File: src/rtl/instr_encoder_pkg.sv
// Shared definitions for the RV32I instruction encoder.
// Holds the opcode/func encodings used by the loader, the NOP word emitted
// for anything unencodable, the session FSM state type and a sign-range
// helper used when ENC_RANGE_CHK_EN is defined.
package instr_encoder_pkg;

  localparam logic [6:0] OP_R      = 7'b0110011;
  localparam logic [6:0] OP_IM     = 7'b0010011;
  localparam logic [6:0] OP_LOAD   = 7'b0000011;
  localparam logic [6:0] OP_JAL_R  = 7'b1100111;
  localparam logic [6:0] OP_STORE  = 7'b0100011;
  localparam logic [6:0] OP_BRANCH = 7'b1100011;
  localparam logic [6:0] OP_LUI    = 7'b0110111;
  localparam logic [6:0] OP_AUIPC  = 7'b0010111;
  localparam logic [6:0] OP_JAL    = 7'b1101111;
  localparam logic [6:0] OP_FENCE  = 7'b0001111;
  localparam logic [6:0] OP_EXEC   = 7'b1110011;

  localparam logic [2:0] F3_ADD = 3'b000;
  localparam logic [2:0] F3_SLL = 3'b001;
  localparam logic [2:0] F3_SR  = 3'b101;

  localparam logic [6:0] F7_BASE = 7'h00;
  localparam logic [6:0] F7_ALT  = 7'h20;

  localparam logic [31:0] ENC_NOP = 32'h0000_0013;

  typedef enum logic [1:0] {
    ST_IDLE,
    ST_RUN,
    ST_DRAIN
  } enc_state_e;

  // True when v[31:msb] are all copies of v[msb], i.e. v fits in msb+1 signed bits.
  function automatic logic upper_same(input logic [31:0] v, input int unsigned msb);
    logic ok;
    ok = 1'b1;
    for (int unsigned i = 0; i < 32; i++) begin
      if (i > msb && v[i] != v[msb]) ok = 1'b0;
    end
    return ok;
  endfunction

endpackage

File: src/rtl/instr_encoder_pack.sv
// rv_pack: combinational RV32I field packer.
// Ports: i_op/i_func3/i_func7/i_rd/i_rs1/i_rs2/i_imm field inputs;
//        o_word packed instruction (NOP when o_bad); o_bad unsupported
//        opcode/func combination or (with ENC_RANGE_CHK_EN) immediate range fault.
// Macro: ENC_RANGE_CHK_EN enables immediate range checking; otherwise
//        immediates are silently truncated to their field widths.
module rv_pack
  import instr_encoder_pkg::*;
(
  input  logic [6:0]  i_op,
  input  logic [2:0]  i_func3,
  input  logic [6:0]  i_func7,
  input  logic [4:0]  i_rd,
  input  logic [4:0]  i_rs1,
  input  logic [4:0]  i_rs2,
  input  logic [31:0] i_imm,
  output logic [31:0] o_word,
  output logic        o_bad
);

  logic [31:0] w_word;
  logic        w_func_bad;
  logic        w_range_bad;
  logic        w_shift;

  assign w_shift = (i_func3 == F3_SLL) || (i_func3 == F3_SR);

  always_comb begin
    w_word     = ENC_NOP;
    w_func_bad = 1'b0;
    case (i_op)
      OP_R: begin
        w_word     = {i_func7, i_rs2, i_rs1, i_func3, i_rd, i_op};
        // Alternate func7 only exists for SUB and SRA.
        w_func_bad = !((i_func7 == F7_BASE) ||
                       (i_func7 == F7_ALT && (i_func3 == F3_ADD || i_func3 == F3_SR)));
      end
      OP_IM: begin
        if (w_shift) begin
          w_word     = {i_func7, i_imm[4:0], i_rs1, i_func3, i_rd, i_op};
          w_func_bad = !((i_func7 == F7_BASE) || (i_func3 == F3_SR && i_func7 == F7_ALT));
        end else begin
          w_word = {i_imm[11:0], i_rs1, i_func3, i_rd, i_op};
        end
      end
      OP_LOAD: begin
        w_word     = {i_imm[11:0], i_rs1, i_func3, i_rd, i_op};
        w_func_bad = (i_func3 == 3'b011) || (i_func3 == 3'b110) || (i_func3 == 3'b111);
      end
      OP_JAL_R: begin
        w_word     = {i_imm[11:0], i_rs1, i_func3, i_rd, i_op};
        w_func_bad = (i_func3 != F3_ADD);
      end
      OP_STORE: begin
        w_word     = {i_imm[11:5], i_rs2, i_rs1, i_func3, i_imm[4:0], i_op};
        w_func_bad = i_func3[2] || (i_func3 == 3'b011);
      end
      OP_BRANCH: begin
        w_word     = {i_imm[12], i_imm[10:5], i_rs2, i_rs1, i_func3, i_imm[4:1], i_imm[11], i_op};
        w_func_bad = (i_func3 == 3'b010) || (i_func3 == 3'b011);
      end
      OP_LUI, OP_AUIPC: begin
        w_word = {i_imm[31:12], i_rd, i_op};
      end
      OP_JAL: begin
        w_word = {i_imm[20], i_imm[10:1], i_imm[11], i_imm[19:12], i_rd, i_op};
      end
      default: w_func_bad = 1'b1;
    endcase
  end

`ifdef ENC_RANGE_CHK_EN
  always_comb begin
    w_range_bad = 1'b0;
    case (i_op)
      OP_IM:                       w_range_bad = w_shift ? (|i_imm[31:5]) : !upper_same(i_imm, 11);
      OP_LOAD, OP_JAL_R, OP_STORE: w_range_bad = !upper_same(i_imm, 11);
      OP_BRANCH:                   w_range_bad = !upper_same(i_imm, 12) || i_imm[0];
      OP_JAL:                      w_range_bad = !upper_same(i_imm, 20) || i_imm[0];
      OP_LUI, OP_AUIPC:            w_range_bad = |i_imm[11:0];
      default:                     w_range_bad = 1'b0;
    endcase
  end
`else
  assign w_range_bad = 1'b0;
`endif

  assign o_bad  = w_func_bad || w_range_bad;
  assign o_word = o_bad ? ENC_NOP : w_word;

endmodule

File: src/rtl/instr_encoder.sv
// instr_encoder: streams RV32I field sets in, writes packed words to
// consecutive IMEM word addresses through a one-entry output register.
// Ports: clk/rst (async, active-high); start/cfg_base open a session;
//        in_* valid/ready field stream with in_last; imem_we/addr/wdata
//        held until imem_ready; busy, done pulse, word_cnt, sticky err.
// Macro: ENC_RANGE_CHK_EN (see rv_pack) enables immediate range checks.
module instr_encoder
  import instr_encoder_pkg::*;
#(
  parameter int unsigned AW        = 32,
  parameter int unsigned MAX_WORDS = 1024
) (
  input  logic          clk,
  input  logic          rst,
  input  logic          start,
  input  logic [AW-1:0] cfg_base,
  input  logic          in_valid,
  output logic          in_ready,
  input  logic          in_last,
  input  logic [6:0]    in_op,
  input  logic [2:0]    in_func3,
  input  logic [6:0]    in_func7,
  input  logic [4:0]    in_rd,
  input  logic [4:0]    in_rs1,
  input  logic [4:0]    in_rs2,
  input  logic [31:0]   in_imm,
  output logic          imem_we,
  input  logic          imem_ready,
  output logic [AW-1:0] imem_addr,
  output logic [31:0]   imem_wdata,
  output logic          busy,
  output logic          done,
  output logic [15:0]   word_cnt,
  output logic          err
);

  localparam int unsigned CW = $clog2(MAX_WORDS + 1);

  enc_state_e    r_state;
  enc_state_e    w_next;
  logic          r_we;
  logic [AW-1:0] r_addr;
  logic [31:0]   r_wdata;
  logic [15:0]   r_word_cnt;
  logic [CW-1:0] r_acc_cnt;
  logic          r_err;

  logic [31:0]   w_word;
  logic          w_bad;
  logic          w_in_ready;
  logic          w_accept;
  logic          w_wr;

  rv_pack u_pack (
    .i_op    (in_op),
    .i_func3 (in_func3),
    .i_func7 (in_func7),
    .i_rd    (in_rd),
    .i_rs1   (in_rs1),
    .i_rs2   (in_rs2),
    .i_imm   (in_imm),
    .o_word  (w_word),
    .o_bad   (w_bad)
  );

  assign w_accept = in_valid && w_in_ready;
  assign w_wr     = r_we && imem_ready;

  always_ff @(posedge clk or posedge rst) begin
    if (rst) r_state <= ST_IDLE;
    else     r_state <= w_next;
  end

  always_comb begin
    w_next = r_state;
    case (r_state)
      ST_IDLE:  if (start) w_next = ST_RUN;
      ST_RUN:   if (w_accept && in_last) w_next = ST_DRAIN;
      ST_DRAIN: if (!r_we) w_next = ST_IDLE;
      default:  w_next = ST_IDLE;
    endcase
  end

  always_comb begin
    // Output slot is free if empty or draining this cycle, so accept and
    // drain can overlap and sustain one word per cycle.
    w_in_ready = (r_state == ST_RUN) && (!r_we || imem_ready) &&
                 (r_acc_cnt < CW'(MAX_WORDS));
    busy       = (r_state != ST_IDLE);
    done       = (r_state == ST_DRAIN) && !r_we;
  end

  // r_addr always tracks the address of the word in (or next entering) the
  // output register; it steps only when IMEM takes a write.
  always_ff @(posedge clk or posedge rst) begin
    if (rst) begin
      r_we       <= 1'b0;
      r_addr     <= '0;
      r_wdata    <= '0;
      r_word_cnt <= '0;
      r_acc_cnt  <= '0;
      r_err      <= 1'b0;
    end else if (r_state == ST_IDLE) begin
      if (start) begin
        r_addr     <= cfg_base;
        r_word_cnt <= '0;
        r_acc_cnt  <= '0;
        r_err      <= 1'b0;
      end
    end else begin
      if (w_wr) begin
        r_word_cnt <= r_word_cnt + 16'd1;
        r_addr     <= r_addr + AW'(4);
      end
      if (w_accept) begin
        r_wdata   <= w_word;
        r_acc_cnt <= r_acc_cnt + CW'(1);
        if (w_bad) r_err <= 1'b1;
      end
      if (w_accept)  r_we <= 1'b1;
      else if (w_wr) r_we <= 1'b0;
    end
  end

  assign in_ready   = w_in_ready;
  assign imem_we    = r_we;
  assign imem_addr  = r_addr;
  assign imem_wdata = r_wdata;
  assign word_cnt   = r_word_cnt;
  assign err        = r_err;

endmodule

File: config.mk
export PLATFORM = asap7
export DESIGN_NAME = instr_encoder
export DESIGN_NICKNAME = d
export VERILOG_FILES = /design/src/rtl/instr_encoder_pkg.sv /design/src/rtl/instr_encoder_pack.sv /design/src/rtl/instr_encoder.sv
export SDC_FILE = /design/constraint.sdc
export NUM_CORES = 1
export LEC_CHECK = 0
export BUFFER_PORTS_ARGS = -buffer_cell BUFx3_ASAP7_75t_R
export CORE_ASPECT_RATIO = 1.75
export CORE_MARGIN = 1
export CORE_UTILIZATION = 55
export CORNER = TC
export CTS_CLUSTER_SIZE = 12
export DETAILED_ROUTE_END_ITERATION = 10
export GPL_TIMING_DRIVEN = 0
export HOLD_SLACK_MARGIN = 5.0
export PLACE_DENSITY = 0.87
export REMOVE_ABC_BUFFERS = 1
export SETUP_SLACK_MARGIN = 30.0
export SYNTH_ARGS = -nofsm -noshare
export SYNTH_HDL_FRONTEND = slang
export SYNTH_SLANG_ARGS = --single-unit
File: constraint.sdc
# times in ps, capacitances in fF
create_clock -name clk -period 670 [get_ports clk]
set_clock_uncertainty 15 [all_clocks]
set_input_delay 134 -clock clk [delete_from_list [all_inputs] [get_ports clk]]
set_output_delay 134 -clock clk [all_outputs]
set_load 5 [all_outputs]
* Word level (Yosys, flattened, before mapping)
Index checks and enable logic that the tools add are counted.
Word-level totals: register bits 95, output and inout port bits 85, word-level logic and storage cells 95
Operators by class: add/subtract/negate cells 3, order comparisons 1, eq/ne operators 21, multiplexer cells 24, bitwise gates (word level) 1, reduce and logical (&&, ||, !) cells 38
Operator list (number):
- $pmux W32 S7 | 1
- $mux W32 | 5
- $mux W16 | 3
- $mux W11 | 3
- $add A32 B3 Y32 const B | 1
- $eq A7 B6 Y1 const B | 4
- $eq A7 B7 Y1 const B | 3
- $add A16 B1 Y16 const B | 1
- $eq A7 B5 Y1 const B | 2
- $add A11 B1 Y11 const B | 1
- $lt A11 B11 Y1 const B | 1
- $reduce_bool A2 Y1 | 5
- $eq A3 B3 Y1 const B | 3
- $logic_or A1 B1 Y1 | 9
- $logic_and A1 B1 Y1 | 8
- $reduce_and A2 Y1 | 4
- $eq A7 B2 Y1 const B | 1
- $logic_not A7 Y1 | 1
- $mux W1 | 7
- $pmux W1 S7 | 1
- $eq A3 B2 Y1 const B | 2
- $mux W2 | 3
- $ne A2 B2 Y1 const B | 3
- $pmux W2 S3 | 1
- other kinds (11) | 15

* Longest topological paths before layout
Gate-level depths: netlist (run 1).
depth after elaboration 9, gate-level depth with buffers 8, depth with buffers taken out 6

* Modules after synthesis
From an unflattened synthesis (run 1), not the netlist that was laid out.
Unflattened totals: cell total of the unflattened synthesis 644, area total of the unflattened synthesis 86.051 um^2
By module, submodules not included:
- instr_encoder | instances 1, cells an instance 517, area an instance 72.783 um^2, seq. area each 36.013 um^2
- rv_pack | instances 1, cells an instance 127, area an instance 13.268 um^2, seq. area each 0.000 um^2

* Worst setup path before layout (run 1)
No wires, ideal clock.
path kind in2reg, start input port in_op[6], end register r_wdata[4] (netlist: imem_wdata[4]), library setup time 28.5 ps, data arrival time 363.6 ps, slack 262.9 ps, cell stages on the path 8, cell sequence BUFx2 INVx1 AND4x1 AND2x2 AO21x1 AOI211x1 BUFx2 AOI22x1
On the way: cells in the longest elaborated chain, start to end 4, elaborated cells between the ends (all ways) 15, classes of those cells eq/ne: 9; mux: 3; reduce/logical: 3
RTL lines:
- from (decl) | line instr_encoder.sv:20 | input logic [6:0] in_op,
- $eq A7 B6 Y1, or another cell as far along | line instr_encoder_pack.sv:31 | case (i_op)
- $reduce_or A3 Y1 (no line) or $reduce_or A2 Y1 (tied branches)
- $pmux W1 S7 or $pmux W32 S7 (tied branches) | line instr_encoder_pack.sv:31
- $mux W32 * | line instr_encoder_pack.sv:89 | assign o_word = o_bad ? ENC_NOP : w_word;
- to (signal assigned) | line instr_encoder.sv:116 | r_wdata <= w_word;
- to (decl) | line instr_encoder.sv:43 | logic [31:0] r_wdata;
Mark *: on every way between the ends. The rest lies on a longest branch, timed or not. A chain may end at the register's enable or synchronous reset.

* Worst setup path in the final report (run 1)
start register r_state[0], end register r_word_cnt[8] (netlist: word_cnt[8])
On the way: cells in the longest elaborated chain, start to end 3, elaborated cells between the ends (all ways) 5, classes of those cells eq/ne: 1; mux: 1; reduce/logical: 3
RTL lines:
- from (decl) | line instr_encoder.sv:39 | enc_state_e r_state;
- from (signal assigned) | line instr_encoder.sv:71 | else r_state <= w_next;
- $logic_not A2 Y1 * | line instr_encoder.sv:103 | end else if (r_state == ST_IDLE) begin
- $ne A2 B2 Y1 (no line) or $reduce_bool A2 Y1 (tied branches)
- $reduce_and A2 Y1 (no line)
- to (signal assigned) | line instr_encoder.sv:112 | r_word_cnt <= r_word_cnt + 16'd1;
- to (decl) | line instr_encoder.sv:44 | logic [15:0] r_word_cnt;
Marks and branches as above.

==> results of run 1 <==
## per-layer routing
layer	part of all wire, %	vias to the layer above	GRT usage, %
M7	0	-	0
M6	0	0	0
M5	6.1	0	5.218
M4	11	117	3.984
M3	53	542	26.70
M2	30	3653	23.09
M1	-	2564	-
## cell usage after synthesis (14+ instances only)
cell	n	share of area, %
INVx1	102	5.4
DFFASRHQNx1	94	43
AO21x1	52	5.5
AND2x2	39	4.1
AO22x1	33	5.2
BUFx2	32	2.8
OR3x1	32	3.4
NAND2x1	26	2.7
AND3x1	25	2.6
AO32x1	20	2.8
OA211x2	16	2.3
NOR2x1	15	1.6
OAI21x1	15	2.1
OR2x2	14	1.5
OR4x1	14	1.7
## through the flow
step / std cells / hold WS, ps
after global routing: 988 / 42.22
after global placement: 968 / 40.66
after CTS: 988 / 41.08
after detailed placement: 972 / 42.12
final: 988 / 40.66
after floorplan: 664 / 38.90
## worst register-to-register path, stage by stage (launching register included)
cell and delay [ps]:
DFFASRHQNx1 95, NAND3x1 108, OA31x2 107, OR4x1 67, OR3x1 38, XNOR2x2 31
AND2x2 19
## logic make-up (layout without fill, tap and decap cells)
family,count (synthesis),after routing
compound gates,179,179
xor+xnor,8,8
buf+inv,136,308
flops,94,94
other cells,1,94
simple gates,187,187
## layout make-up
cell class	instances	area [um2]	share of cell area, %
Multi-Input combinational cell	374	40.08	37.32
Sequential cell	94	35.63	33.18
Timing Repair Buffer	190	17.38	16.18
Inverter	102	4.491	4.181
Tie cell	94	4.112	3.828
Tap cell	118	3.441	3.204
Clock inverter	6	1.268	1.181
Clock buffer	10	0.9914	0.9232
## registers in the layout, indices dropped and copies added (netlist names)
| name | count |
|---|---|
| imem_addr | 32 |
| imem_wdata | 31 |
| word_cnt | 16 |
| r_acc_cnt | 11 |
| r_state | 2 |
| err | 1 |
| imem_we | 1 |
## power groups by stage
stage | Combinational (mW) | Sequential [mW] | Clock, mW
floorplan | 0.250 | 0.224 | 0
global placement | 0.348 | 0.229 | 0
detailed placement | 0.355 | 0.231 | 0
CTS | 0.357 | 0.226 | 0.0947
global route | 0.370 | 0.229 | 0.0988
finish | 0.356 | 0.227 | 0.0939
## path summary, 6_finish.rpt
path	depth (start not counted)	endpoint	from
setup / recovery	6	word_cnt[8]	r_state[0]
hold / removal	1	imem_wdata[1]	imem_wdata[1]
setup reg to reg	6	word_cnt[8]	r_state[0]
hold reg to reg	1	imem_wdata[1]	imem_wdata[1]
max in group asynchronous	3	r_acc_cnt[8]	rst
min in group asynchronous	2	word_cnt[8]	rst
==> impl_results.md, run 1 <==
* Sw Pwr at 0.3094 mW
* Syn. warnings at 1
* Slowest CP cell: NAND3x1
* Complex-gate fraction of the synthesized area at 25.92%
* Largest family of logic cells by synthesized area: compound AO/OA/AOI/OAI gates
* Row count at 59
* Yosys reg bits at 94
* Clock period minus worst slack at 493.7 ps
* CTS Hold Bufs at 0
* PortBufs at 186
* Ports at 187
* NumNets Final at 967
* PostCTS Resize Cnt at 0
* Final Hold Vio Count at 0
* Total power at 0.6766 mW
* Cts bufs inserted at 9
* Dominant synthesized flop cell: DFFASRHQNx1
* Die width at 11.28 um
* Util after Layout at 73.01%
* Fin area at 107.4 um2
* Syn Area/Cell at 0.1369 um2
* Max Cap Viol at 0
* Crit Path Category: reg -> reg
* Setup TNS at 0 ps
* Sequential cell area fraction in the yosys report at 43.01%
* Latest clock arrival within the worst-skew pair at 68 ps
* Mapped cell area at 82.84 um2
* Placed Area at 105.1 um2
* Seq pwr share at 33.5%
* Most frequent cells in the layout: BUFx3, INVx1, DFFASRHQNx1, TIEHIx1, AO21x1
* Post-synthesis cell count at 605
* Routed wl M3 at 1.078 mm
* Post-CTS Setup Bufs at 0
* Fin worst setup slack at 176.3 ps
* Chip Height at 18.24 um
* Clock power frac at 13.9%
* Crit-path max cell delay at 107 ps
* PwrDens at 6300 nW/um2
* Startpoint types: flip-flop
* # clock sinks at 94
* Crit path max-delay family: simple AND/OR/NAND/NOR gates
* RSZ-0062 raised after global routing: no
* CTS tree: done
* First-pass GRT wire length at 3.210 mm
* CP cell instances: NAND3x1 -> OA31x2 -> OR4x1 -> OR3x1 -> XNOR2x2 -> AND2x2
* Fin. max-slew vios at 0
* Initial DRC count at 166
* DRC violations left at 0
* HP Class: reg -> reg
* WL/cell at 2.066 um
* First drt pass iteration count at 4
* Status: finished, final reports clean
* Starting Density at 56.32%
* Adder-Cell Fraction of Synth Area at 0%
* Filler Cell Count at 803
* Sw Share at 45.72%
* Grt ovf at 0
* Largest net degree at the start of global routing at 47
* Worst ir drop on vdd at 3.049 mV
* Worst Path Arrival at 530 ps
* Inserted Diodes at 0
* Place WS at 128.3 ps
* CP Buf/Inv Count at 0
* Fmax at 2026 MHz
* Simple-Gate Fraction of Synth Area at 20.91%
* Internal power at 0.3671 mW
* Leak Pwr at 81.17 nW
* Crit path required time at 706 ps
* Critical Path Sink Type: flip-flop
* Clock tree root driver cell: BUFx4
* Via density at 6.960
* Routed wire length at 2.041 mm
* Comb power frac at 52.6%
* WL M4 at 232 um
* XOR/XNOR share of the synthesized area at 1.549%
* Deepest clock path buffer count at 2
* Hpwl dp at 1.624 mm
* GPL Wtd Cong at 0.5853
* Wl on M2 at 605 um
* Async set or reset register ratio after synthesis at 100.0%
* Die area at 205.6 um2
* CORE AREA at 147.1 um2
* Htree depth at 3
* Area growth syn-to-layout at 29.64%
* Commonest non-fill, non-tap cell in the layout: BUFx3
* Total track usage at 12.10%
* ANT nets after route at 0
* Synth unique cells at 36
* Period utilisation layout at 73.68%
* Critical path fanouts, max at 38
* Reg clk slew, reported paths at 33 ps
* Slew headroom at 7.245%
* Vias in the first global route at 6656
* Worst reg-to-reg setup slack at 176 ps
* Final setup fails at 0
* Routed vias at 6876
* Fraction of layout cells with a size suffix above 1 at 35.17%
* Worst-margin pin slew at 296.8 ps
No activity file was read; power rests on OpenSTA's default activity.
==> run 2: changes to the inputs <==
--- a/config.mk
+++ b/config.mk
@@ -8,13 +8,13 @@
 export BUFFER_PORTS_ARGS = -buffer_cell BUFx3_ASAP7_75t_R
 export CORE_ASPECT_RATIO = 1.75
 export CORE_MARGIN = 1
-export CORE_UTILIZATION = 55
+export CORE_UTILIZATION = 54
 export CORNER = TC
 export CTS_CLUSTER_SIZE = 12
 export DETAILED_ROUTE_END_ITERATION = 10
 export GPL_TIMING_DRIVEN = 0
 export HOLD_SLACK_MARGIN = 5.0
-export PLACE_DENSITY = 0.87
+export PLACE_DENSITY = 0.86
 export REMOVE_ABC_BUFFERS = 1
 export SETUP_SLACK_MARGIN = 30.0
 export SYNTH_ARGS = -nofsm -noshare
==> constraint.sdc (replaced) <==
# times in ps, capacitances in fF
create_clock -name clk -period 470 [get_ports clk]
set_clock_uncertainty 15 [all_clocks]
set_input_delay 94 -clock clk [delete_from_list [all_inputs] [get_ports clk]]
set_output_delay 94 -clock clk [all_outputs]
set_load 5 [all_outputs]
==> run 2 against run 1 <==
  * Clock power increased by 51%
  * Critical path depth unchanged
  * Cell area increased by 0.18%
  * Cell count increased by 0.40%
  * Fmax increased by 16%
  * Die area increased by 1.6%
  * Via count increased by 1.1%
  * Largest power group unchanged
==> impl_results.md, run 2 (synthesized netlist as in run 1, its figures left out) <==
* Status: finished, final reports clean (unchanged)
* Most frequent cells in the layout: BUFx3, INVx1, DFFASRHQNx1, TIEHIx1, AO21x1 (unchanged)
* Chip Height at 18.38 um (was 18.24 um)
* CORE AREA at 150.5 um2 (was 147.1 um2)
* HP Class: in -> async (was reg -> reg)
* Htree depth at 3 (unchanged)
* Vias in the first global route at 6824 (was 6656)
* Final Hold Vio Count at 0 (unchanged)
* Fin. max-slew vios at 0 (unchanged)
* Routed wire length at 2.109 mm (was 2.041 mm)
* Final setup fails at 0 (unchanged)
* Cells after DPL at 974 (was 972)
* Inserted Diodes at 0 (unchanged)
* Latest clock arrival within the worst-skew pair at 68 ps (about the same)
* CTS Hold Bufs at 0 (unchanged)
* Worst r2r path cells at 6 (unchanged)
* Die width at 11.36 um (was 11.28 um)
* Ports at 187 (unchanged)
* Fin area at 107.6 um2 (was 107.4 um2)
* Commonest non-fill, non-tap cell in the layout: BUFx3 (unchanged)
* Max Cap Viol at 0 (unchanged)
* Period utilisation layout at 90.43% (was 73.68%)
* Row count at 60 (was 59)
* RSZ-0062 raised after global routing: no (unchanged)
* Register area at 35.63 um2 (unchanged)
* DRC violations left at 0 (unchanged)
* Filler Cell Count at 800 (was 803)
* Area growth syn-to-layout at 29.87% (was 29.64%)
* Hpwl dp at 1.659 mm (was 1.624 mm)
* Clock period minus worst slack at 425.0 ps (was 493.7 ps)
* Clock tree root driver cell: BUFx4 (unchanged)
* Leak Pwr at 81.86 nW (was 81.17 nW)
* Worst ir drop on vdd at 3.933 mV (was 3.049 mV)
* Initial DRC count at 225 (was 166)
* Die area at 208.9 um2 (was 205.6 um2)
* Total track usage at 12.18% (was 12.10%)
* Util after Layout at 71.50% (was 73.01%)
* Grt ovf at 0 (unchanged)
* Critical Path Sink Type: flip-flop (unchanged)
* Fin worst setup slack at 44.98 ps (was 176.3 ps)
* Deepest clock path buffer count at 2 (unchanged)
* R2r startpoint: r_state[0] (unchanged)
* Reg clk slew, reported paths at 31 ps (was 33 ps)
* Critical path fanouts, max at 36 (was 38)
* GPL Wtd Cong at 0.5838 (was 0.5853)
* Via density at 7.008 (was 6.960)
* Worst Path Arrival at 458 ps (was 530 ps)
* Fraction of layout cells with a size suffix above 1 at 35.55% (was 35.17%)
* Place WS at -29.01 ps (was 128.3 ps)
* NumNets Final at 969 (was 967)
* Starting Density at 55.06% (was 56.32%)
* Cts bufs inserted at 9 (unchanged)
* Multi-input logic area at 40.68 um2 (was 40.08 um2)
* ANT nets after route at 0 (unchanged)
* Startpoint types: flip-flop (unchanged)
* Slew headroom at 22.67% (was 7.245%)
* First drt pass iteration count at 4 (unchanged)
* Largest register FFs at 32 (unchanged)
* Fin cells at 992 (was 988)
* Routed vias at 6952 (was 6876)
* Fmax at 2353 MHz (was 2026 MHz)
* Crit Path Category: reg -> reg (unchanged)
* PortBufs at 186 (unchanged)
* Placed Area at 105.2 um2 (was 105.1 um2)
* # clock sinks at 94 (unchanged)
* Worst-margin pin slew at 247.4 ps (was 296.8 ps)
* Reg2reg end: imem_addr[14] (was word_cnt[8])
* Largest net degree at the start of global routing at 46 (was 47)
* Worst reg-to-reg setup slack at 45 ps (was 176 ps)
* WL/cell at 2.126 um (was 2.066 um)
* PwrDens at 9108 nW/um2 (was 6300 nW/um2)
* Fin Hold WS at 16.27 ps (was 40.66 ps)
* Crit path required time at 503 ps (was 706 ps)
* First-pass GRT wire length at 3.312 mm (was 3.210 mm)
* CTS tree: done (unchanged)
-- run 2: changes by cell type in the layout (fill, tap and decap cells not counted), sizes merged --
cell | previous run | this run
AOI211 | 2 | 3
CKINVDC | 3 | 0
BUF | 200 | 201
OA31 | 1 | 2
INV | 105 | 107
-- run 2: worst max-delay path by stage --
stage / to / from / slack (ps) / cells past startpoint
final: imem_addr[14] / r_state[0] / 45 / 6
after global routing: imem_addr[14] / r_state[0] / 35 / 6
after CTS: word_cnt[15] / r_state[0] / 23 / 6
after detailed placement: imem_wdata[28] / in_op[6] / -29 / 7
after global placement: imem_wdata[25] / in_op[6] / -26 / 7
after floorplan: r_acc_cnt[9] / imem_ready / 41 / 6
-- run 2: per-stage QoR --
| step | setup TNS, ps | total power [mW] |
|---|---|---|
| CTS | 0 | 0.9762 |
| global placement | -492.4 | 0.8230 |
| finish | 0 | 0.9799 |
| floorplan | 0 | 0.6754 |
| global route | 0 | 1.013 |
| detailed placement | -542.1 | 0.8363 |
-- run 2: layout make-up --
| class | instances | area share, % |
|---|---|---|
| tie cells | 94 | 3.822 |
| repair buffers | 190 | 16.15 |
| clock inverters | 5 | 0.4608 |
| multi-input cells | 376 | 37.81 |
| flip-flops and latches | 94 | 33.12 |
| inverters | 102 | 4.174 |
| clock buffers | 11 | 1.206 |
| well taps | 120 | 3.252 |
-- run 2: repair_timing --
action / 4_1_cts / 5_1_grt
endpoints found under the setup margin: 6 / 12
gates cloned: 0 / 2
gates resized for setup: 2 / 1
pin swaps: 0 / 2
setup buffers: 0 / 0
-- run 2: power breakdown --
part           leakage, nW  internal (mW)  total (mW)  switching [mW]
logic                 65.0          0.217       0.514           0.297
clock network         2.23         0.0571       0.142          0.0844
registers             14.6          0.262       0.324          0.0617
-- run 2: routing by layer --
layer / routed length, um / global-route usage (%) / vias up
M1: - / - / 2574
M3: 1149 / 27.12 / 599
M7: 0 / 0 / -
M2: 571 / 22.40 / 3678
M6: 0 / 0 / 0
M4: 279 / 4.670 / 101
M5: 109 / 5.005 / 0
-- run 2: worst max-delay path, stage by stage (launching register included) --
cell	delay, ps
DFFASRHQNx1	98
AND2x2	54
INVx1	22
AND3x1	119
OA21x2	47
OR2x2	19
AO221x1	25
==> run 3: changes to the inputs <==
--- a/config.mk
+++ b/config.mk
@@ -5,11 +5,13 @@
 export SDC_FILE = /design/constraint.sdc
 export NUM_CORES = 1
 export LEC_CHECK = 0
+export ABC_AREA = 1
 export BUFFER_PORTS_ARGS = -buffer_cell BUFx3_ASAP7_75t_R
 export CORE_ASPECT_RATIO = 1.75
 export CORE_MARGIN = 1
-export CORE_UTILIZATION = 54
+export CORE_UTILIZATION = 55
 export CORNER = TC
+export CTS_BUF_LIST = BUFx16f_ASAP7_75t_R
 export CTS_CLUSTER_SIZE = 12
 export DETAILED_ROUTE_END_ITERATION = 10
 export GPL_TIMING_DRIVEN = 0
==> run 3 against run 2 <==
  * Critical path depth rose by 2
  * Setup slack improved by 9.7 ps
  * Cell area rose by 14%
==> impl_results.md, run 3 <==
* Syn. warnings at 1 (unchanged)
* First drt pass iteration count at 4 (unchanged)
* Most frequent cells in the layout: BUFx3, INVx1, DFFASRHQNx1, TIEHIx1, NAND2x1 (was BUFx3, INVx1, DFFASRHQNx1, TIEHIx1, AO21x1)
* Row count at 64 (was 60)
* Clock power frac at 20.7% (was 14.4%)
* Routed wl M3 at 1.198 mm (was 1.149 mm)
* Slew headroom at 46.64% (was 22.67%)
* Max Cap Viol at 0 (unchanged)
* Cts bufs inserted at 9 (unchanged)
* Largest register FFs at 32 (unchanged)
* Reg2reg end: imem_addr[8] (was imem_addr[14])
* PostCTS Resize Cnt at 0 (was 2)
* Placed Area at 119.2 um2 (was 105.2 um2)
* CTS Hold Bufs at 0 (unchanged)
* Routed vias at 7333 (was 6952)
* Reg clk slew, reported paths at 12 ps (was 31 ps)
* Hpwl dp at 1.729 mm (was 1.659 mm)
* CTS tree: done (unchanged)
* Worst-margin pin slew at 170.8 ps (was 247.4 ps)
* Count leader, synth: INVx1 (unchanged)
* Fin worst setup slack at 54.64 ps (was 44.98 ps)
* Worst ir drop on vdd at 5.278 mV (was 3.933 mV)
* Yosys top cell area share at 37.20% (was 43.01%)
* Initial DRC count at 139 (was 225)
* # clock sinks at 94 (unchanged)
* PortBufs at 186 (unchanged)
* Leak Pwr at 97.36 nW (was 81.86 nW)
* Sequential cell area fraction in the yosys report at 37.20% (was 43.01%)
* Crit path required time at 485 ps (was 503 ps)
* Deepest clock path buffer count at 2 (unchanged)
* Clock period minus worst slack at 415.4 ps (was 425.0 ps)
* Fmax at 2408 MHz (was 2353 MHz)
* Place WS at 28.29 ps (was -29.01 ps)
* GPL Wtd Cong at 0.5568 (was 0.5838)
* Final Hold Vio Count at 0 (unchanged)
* Die area at 233.0 um2 (was 208.9 um2)
* PwrDens at 9104 nW/um2 (was 9108 nW/um2)
* Dominant synthesized flop cell: DFFASRHQNx1 (unchanged)
* Mapped cell area at 95.79 um2 (was 82.84 um2)
* Final setup fails at 0 (unchanged)
* Fraction of layout cells with a size suffix above 1 at 28.16% (was 35.55%)
* ANT nets after route at 0 (unchanged)
* Largest area contributor in the netlist: DFFASRHQNx1 (unchanged)
* CORE AREA at 171.7 um2 (was 150.5 um2)
* Syn Area/Cell at 0.1316 um2 (was 0.1369 um2)
* Ports at 187 (unchanged)
* WL/cell at 1.876 um (was 2.126 um)
* Via density at 6.472 (was 7.008)
* HP Class: reg -> reg (was in -> async)
* Fin. max-slew vios at 0 (unchanged)
* Inserted Diodes at 0 (unchanged)
* NumNets Final at 1103 (was 969)
* Routed wire length at 2.126 mm (was 2.109 mm)
* Largest net degree at the start of global routing at 39 (was 46)
* Htree depth at 3 (unchanged)
* Worst Path Arrival at 431 ps (was 458 ps)
* Chip Height at 19.46 um (was 18.38 um)
* Sw Share at 45.35% (was 45.22%)
* Commonest non-fill, non-tap cell in the layout: BUFx3 (unchanged)
* Yosys reg bits at 94 (unchanged)
* Startpoint types: flip-flop (unchanged)
* RSZ-0062 raised after global routing: no (unchanged)
* Period utilisation layout at 88.38% (was 90.43%)
* DRC violations left at 0 (unchanged)
* Latest clock arrival within the worst-skew pair at 50 ps (was 68 ps)
* Synth unique cells at 38 (was 36)
* Post-synthesis cell count at 728 (was 605)
* Synth area leaders: DFFASRHQNx1, OAI21x1, NAND2x1 (was DFFASRHQNx1, AO21x1, INVx1)
* Clock tree root driver cell: BUFx16f (was BUFx4)
* WL M4 at 197 um (was 279 um)
* Fin area at 122.5 um2 (was 107.6 um2)
* Worst reg-to-reg setup slack at 55 ps (was 45 ps)
* Critical path fanouts, max at 26 (was 36)
* Comb power frac at 52.1% (was 52.5%)
* First-pass GRT wire length at 3.451 mm (was 3.312 mm)
* Total track usage at 11.23% (was 12.18%)
* Die width at 11.98 um (was 11.36 um)
* Wl on M2 at 607 um (was 571 um)
* Worst r2r path cells at 8 (was 6)
* Seq pwr share at 27.2% (was 33.1%)
* Vias in the first global route at 7257 (was 6824)
* Top post-synthesis cells by count: INVx1, DFFASRHQNx1, NAND2x1 (was INVx1, DFFASRHQNx1, AO21x1)
* Internal power at 0.6093 mW (was 0.5368 mW)
* Starting Density at 55.79% (was 55.06%)
* Worst Hold End: imem_wdata[1]
* Async set or reset register ratio after synthesis at 100.0% (unchanged)
* Post-CTS Setup Bufs at 0 (unchanged)
* Critical Path Sink Type: flip-flop (unchanged)
* WHS Path Cells at 1
* Worst hold start: imem_wdata[1]
* Grt ovf at 0 (unchanged)
* R2r startpoint: r_state[0] (unchanged)
* Status: finished, final reports clean (unchanged)
* Sw Pwr at 0.5056 mW (was 0.4431 mW)
* Area growth syn-to-layout at 27.85% (was 29.87%)
* Crit Path Category: reg -> reg (unchanged)
## run 3: power by group through the flow
stage                     logic, mW  registers (mW)  clock network (mW)
after floorplan               0.418           0.303                   0
after global placement        0.561           0.307                   0
after detailed placement      0.580           0.307                   0
after CTS                     0.582           0.304               0.232
after global routing          0.604           0.307               0.238
final                         0.581           0.303               0.231
## run 3: stage by stage
step                      instances  TNS (ps)  total power, mW  hold slack (ps)  utilization, %
after floorplan                 797     -2553           0.7201            38.90               -
after global placement         1111     -8113           0.8671            40.95           68.36
after detailed placement       1118         0           0.8870            40.87           69.42
after CTS                      1133         0            1.118            41.11           71.33
after global routing           1133         0            1.149            43.73           71.33
final                          1133         0            1.115            41.81           71.33
## run 3: worst max-delay path, stage by stage (launching register included)
cell         delay [ps]
DFFASRHQNx1          77
NAND2x2              28
AND2x2               72
NOR2x1               59
INVx2                46
AND3x1               41
AO21x1               28
NOR2x1               15
NOR2x1               11
## run 3: layer usage
metal / vias to the layer above / GRT usage, % / part of all wire, %
M5: 2 / 4.216 / 5.8
M6: 0 / 0 / 0
M7: - / 0 / 0
M2: 3940 / 20.02 / 29
M1: 2825 / - / -
M3: 449 / 26.26 / 56
M4: 117 / 3.586 / 9.3
## run 3: worst max path at each step
stage	slack (ps)	from	end	cells after the start
floorplan	-140	start	imem_addr[8]	7
global placement	-272	start	imem_addr[8]	8
detailed placement	28	start	imem_addr[8]	9
CTS	57	r_state[0]	imem_addr[8]	8
global route	41	r_state[0]	imem_addr[8]	8
finish	55	r_state[0]	imem_addr[8]	8
## run 3: cells by family (layout without fill, tap and decap cells)
group / after synthesis / count (layout) / share of synthesized area, %
other: 1 / 94 / 0.04566
AND/OR/NAND/NOR: 253 / 253 / 27.72
buffers and inverters: 172 / 356 / 9.650
XOR/XNOR: 6 / 6 / 1.005
flip-flops: 94 / 94 / 37.20
AO/OA/AOI/OAI: 202 / 202 / 24.38
## run 3: final cells by class
cell class                      instances  area [um2]
Timing Repair Buffer                  193       18.05
Tap cell                              128       3.732
Clock inverter                          6      0.3937
Fill cell                             890       49.22
Clock buffer                            9       2.887
Inverter                              148       6.794
Sequential cell                        94       35.63
Multi-Input combinational cell        461       50.87
Tie cell                               94       4.112
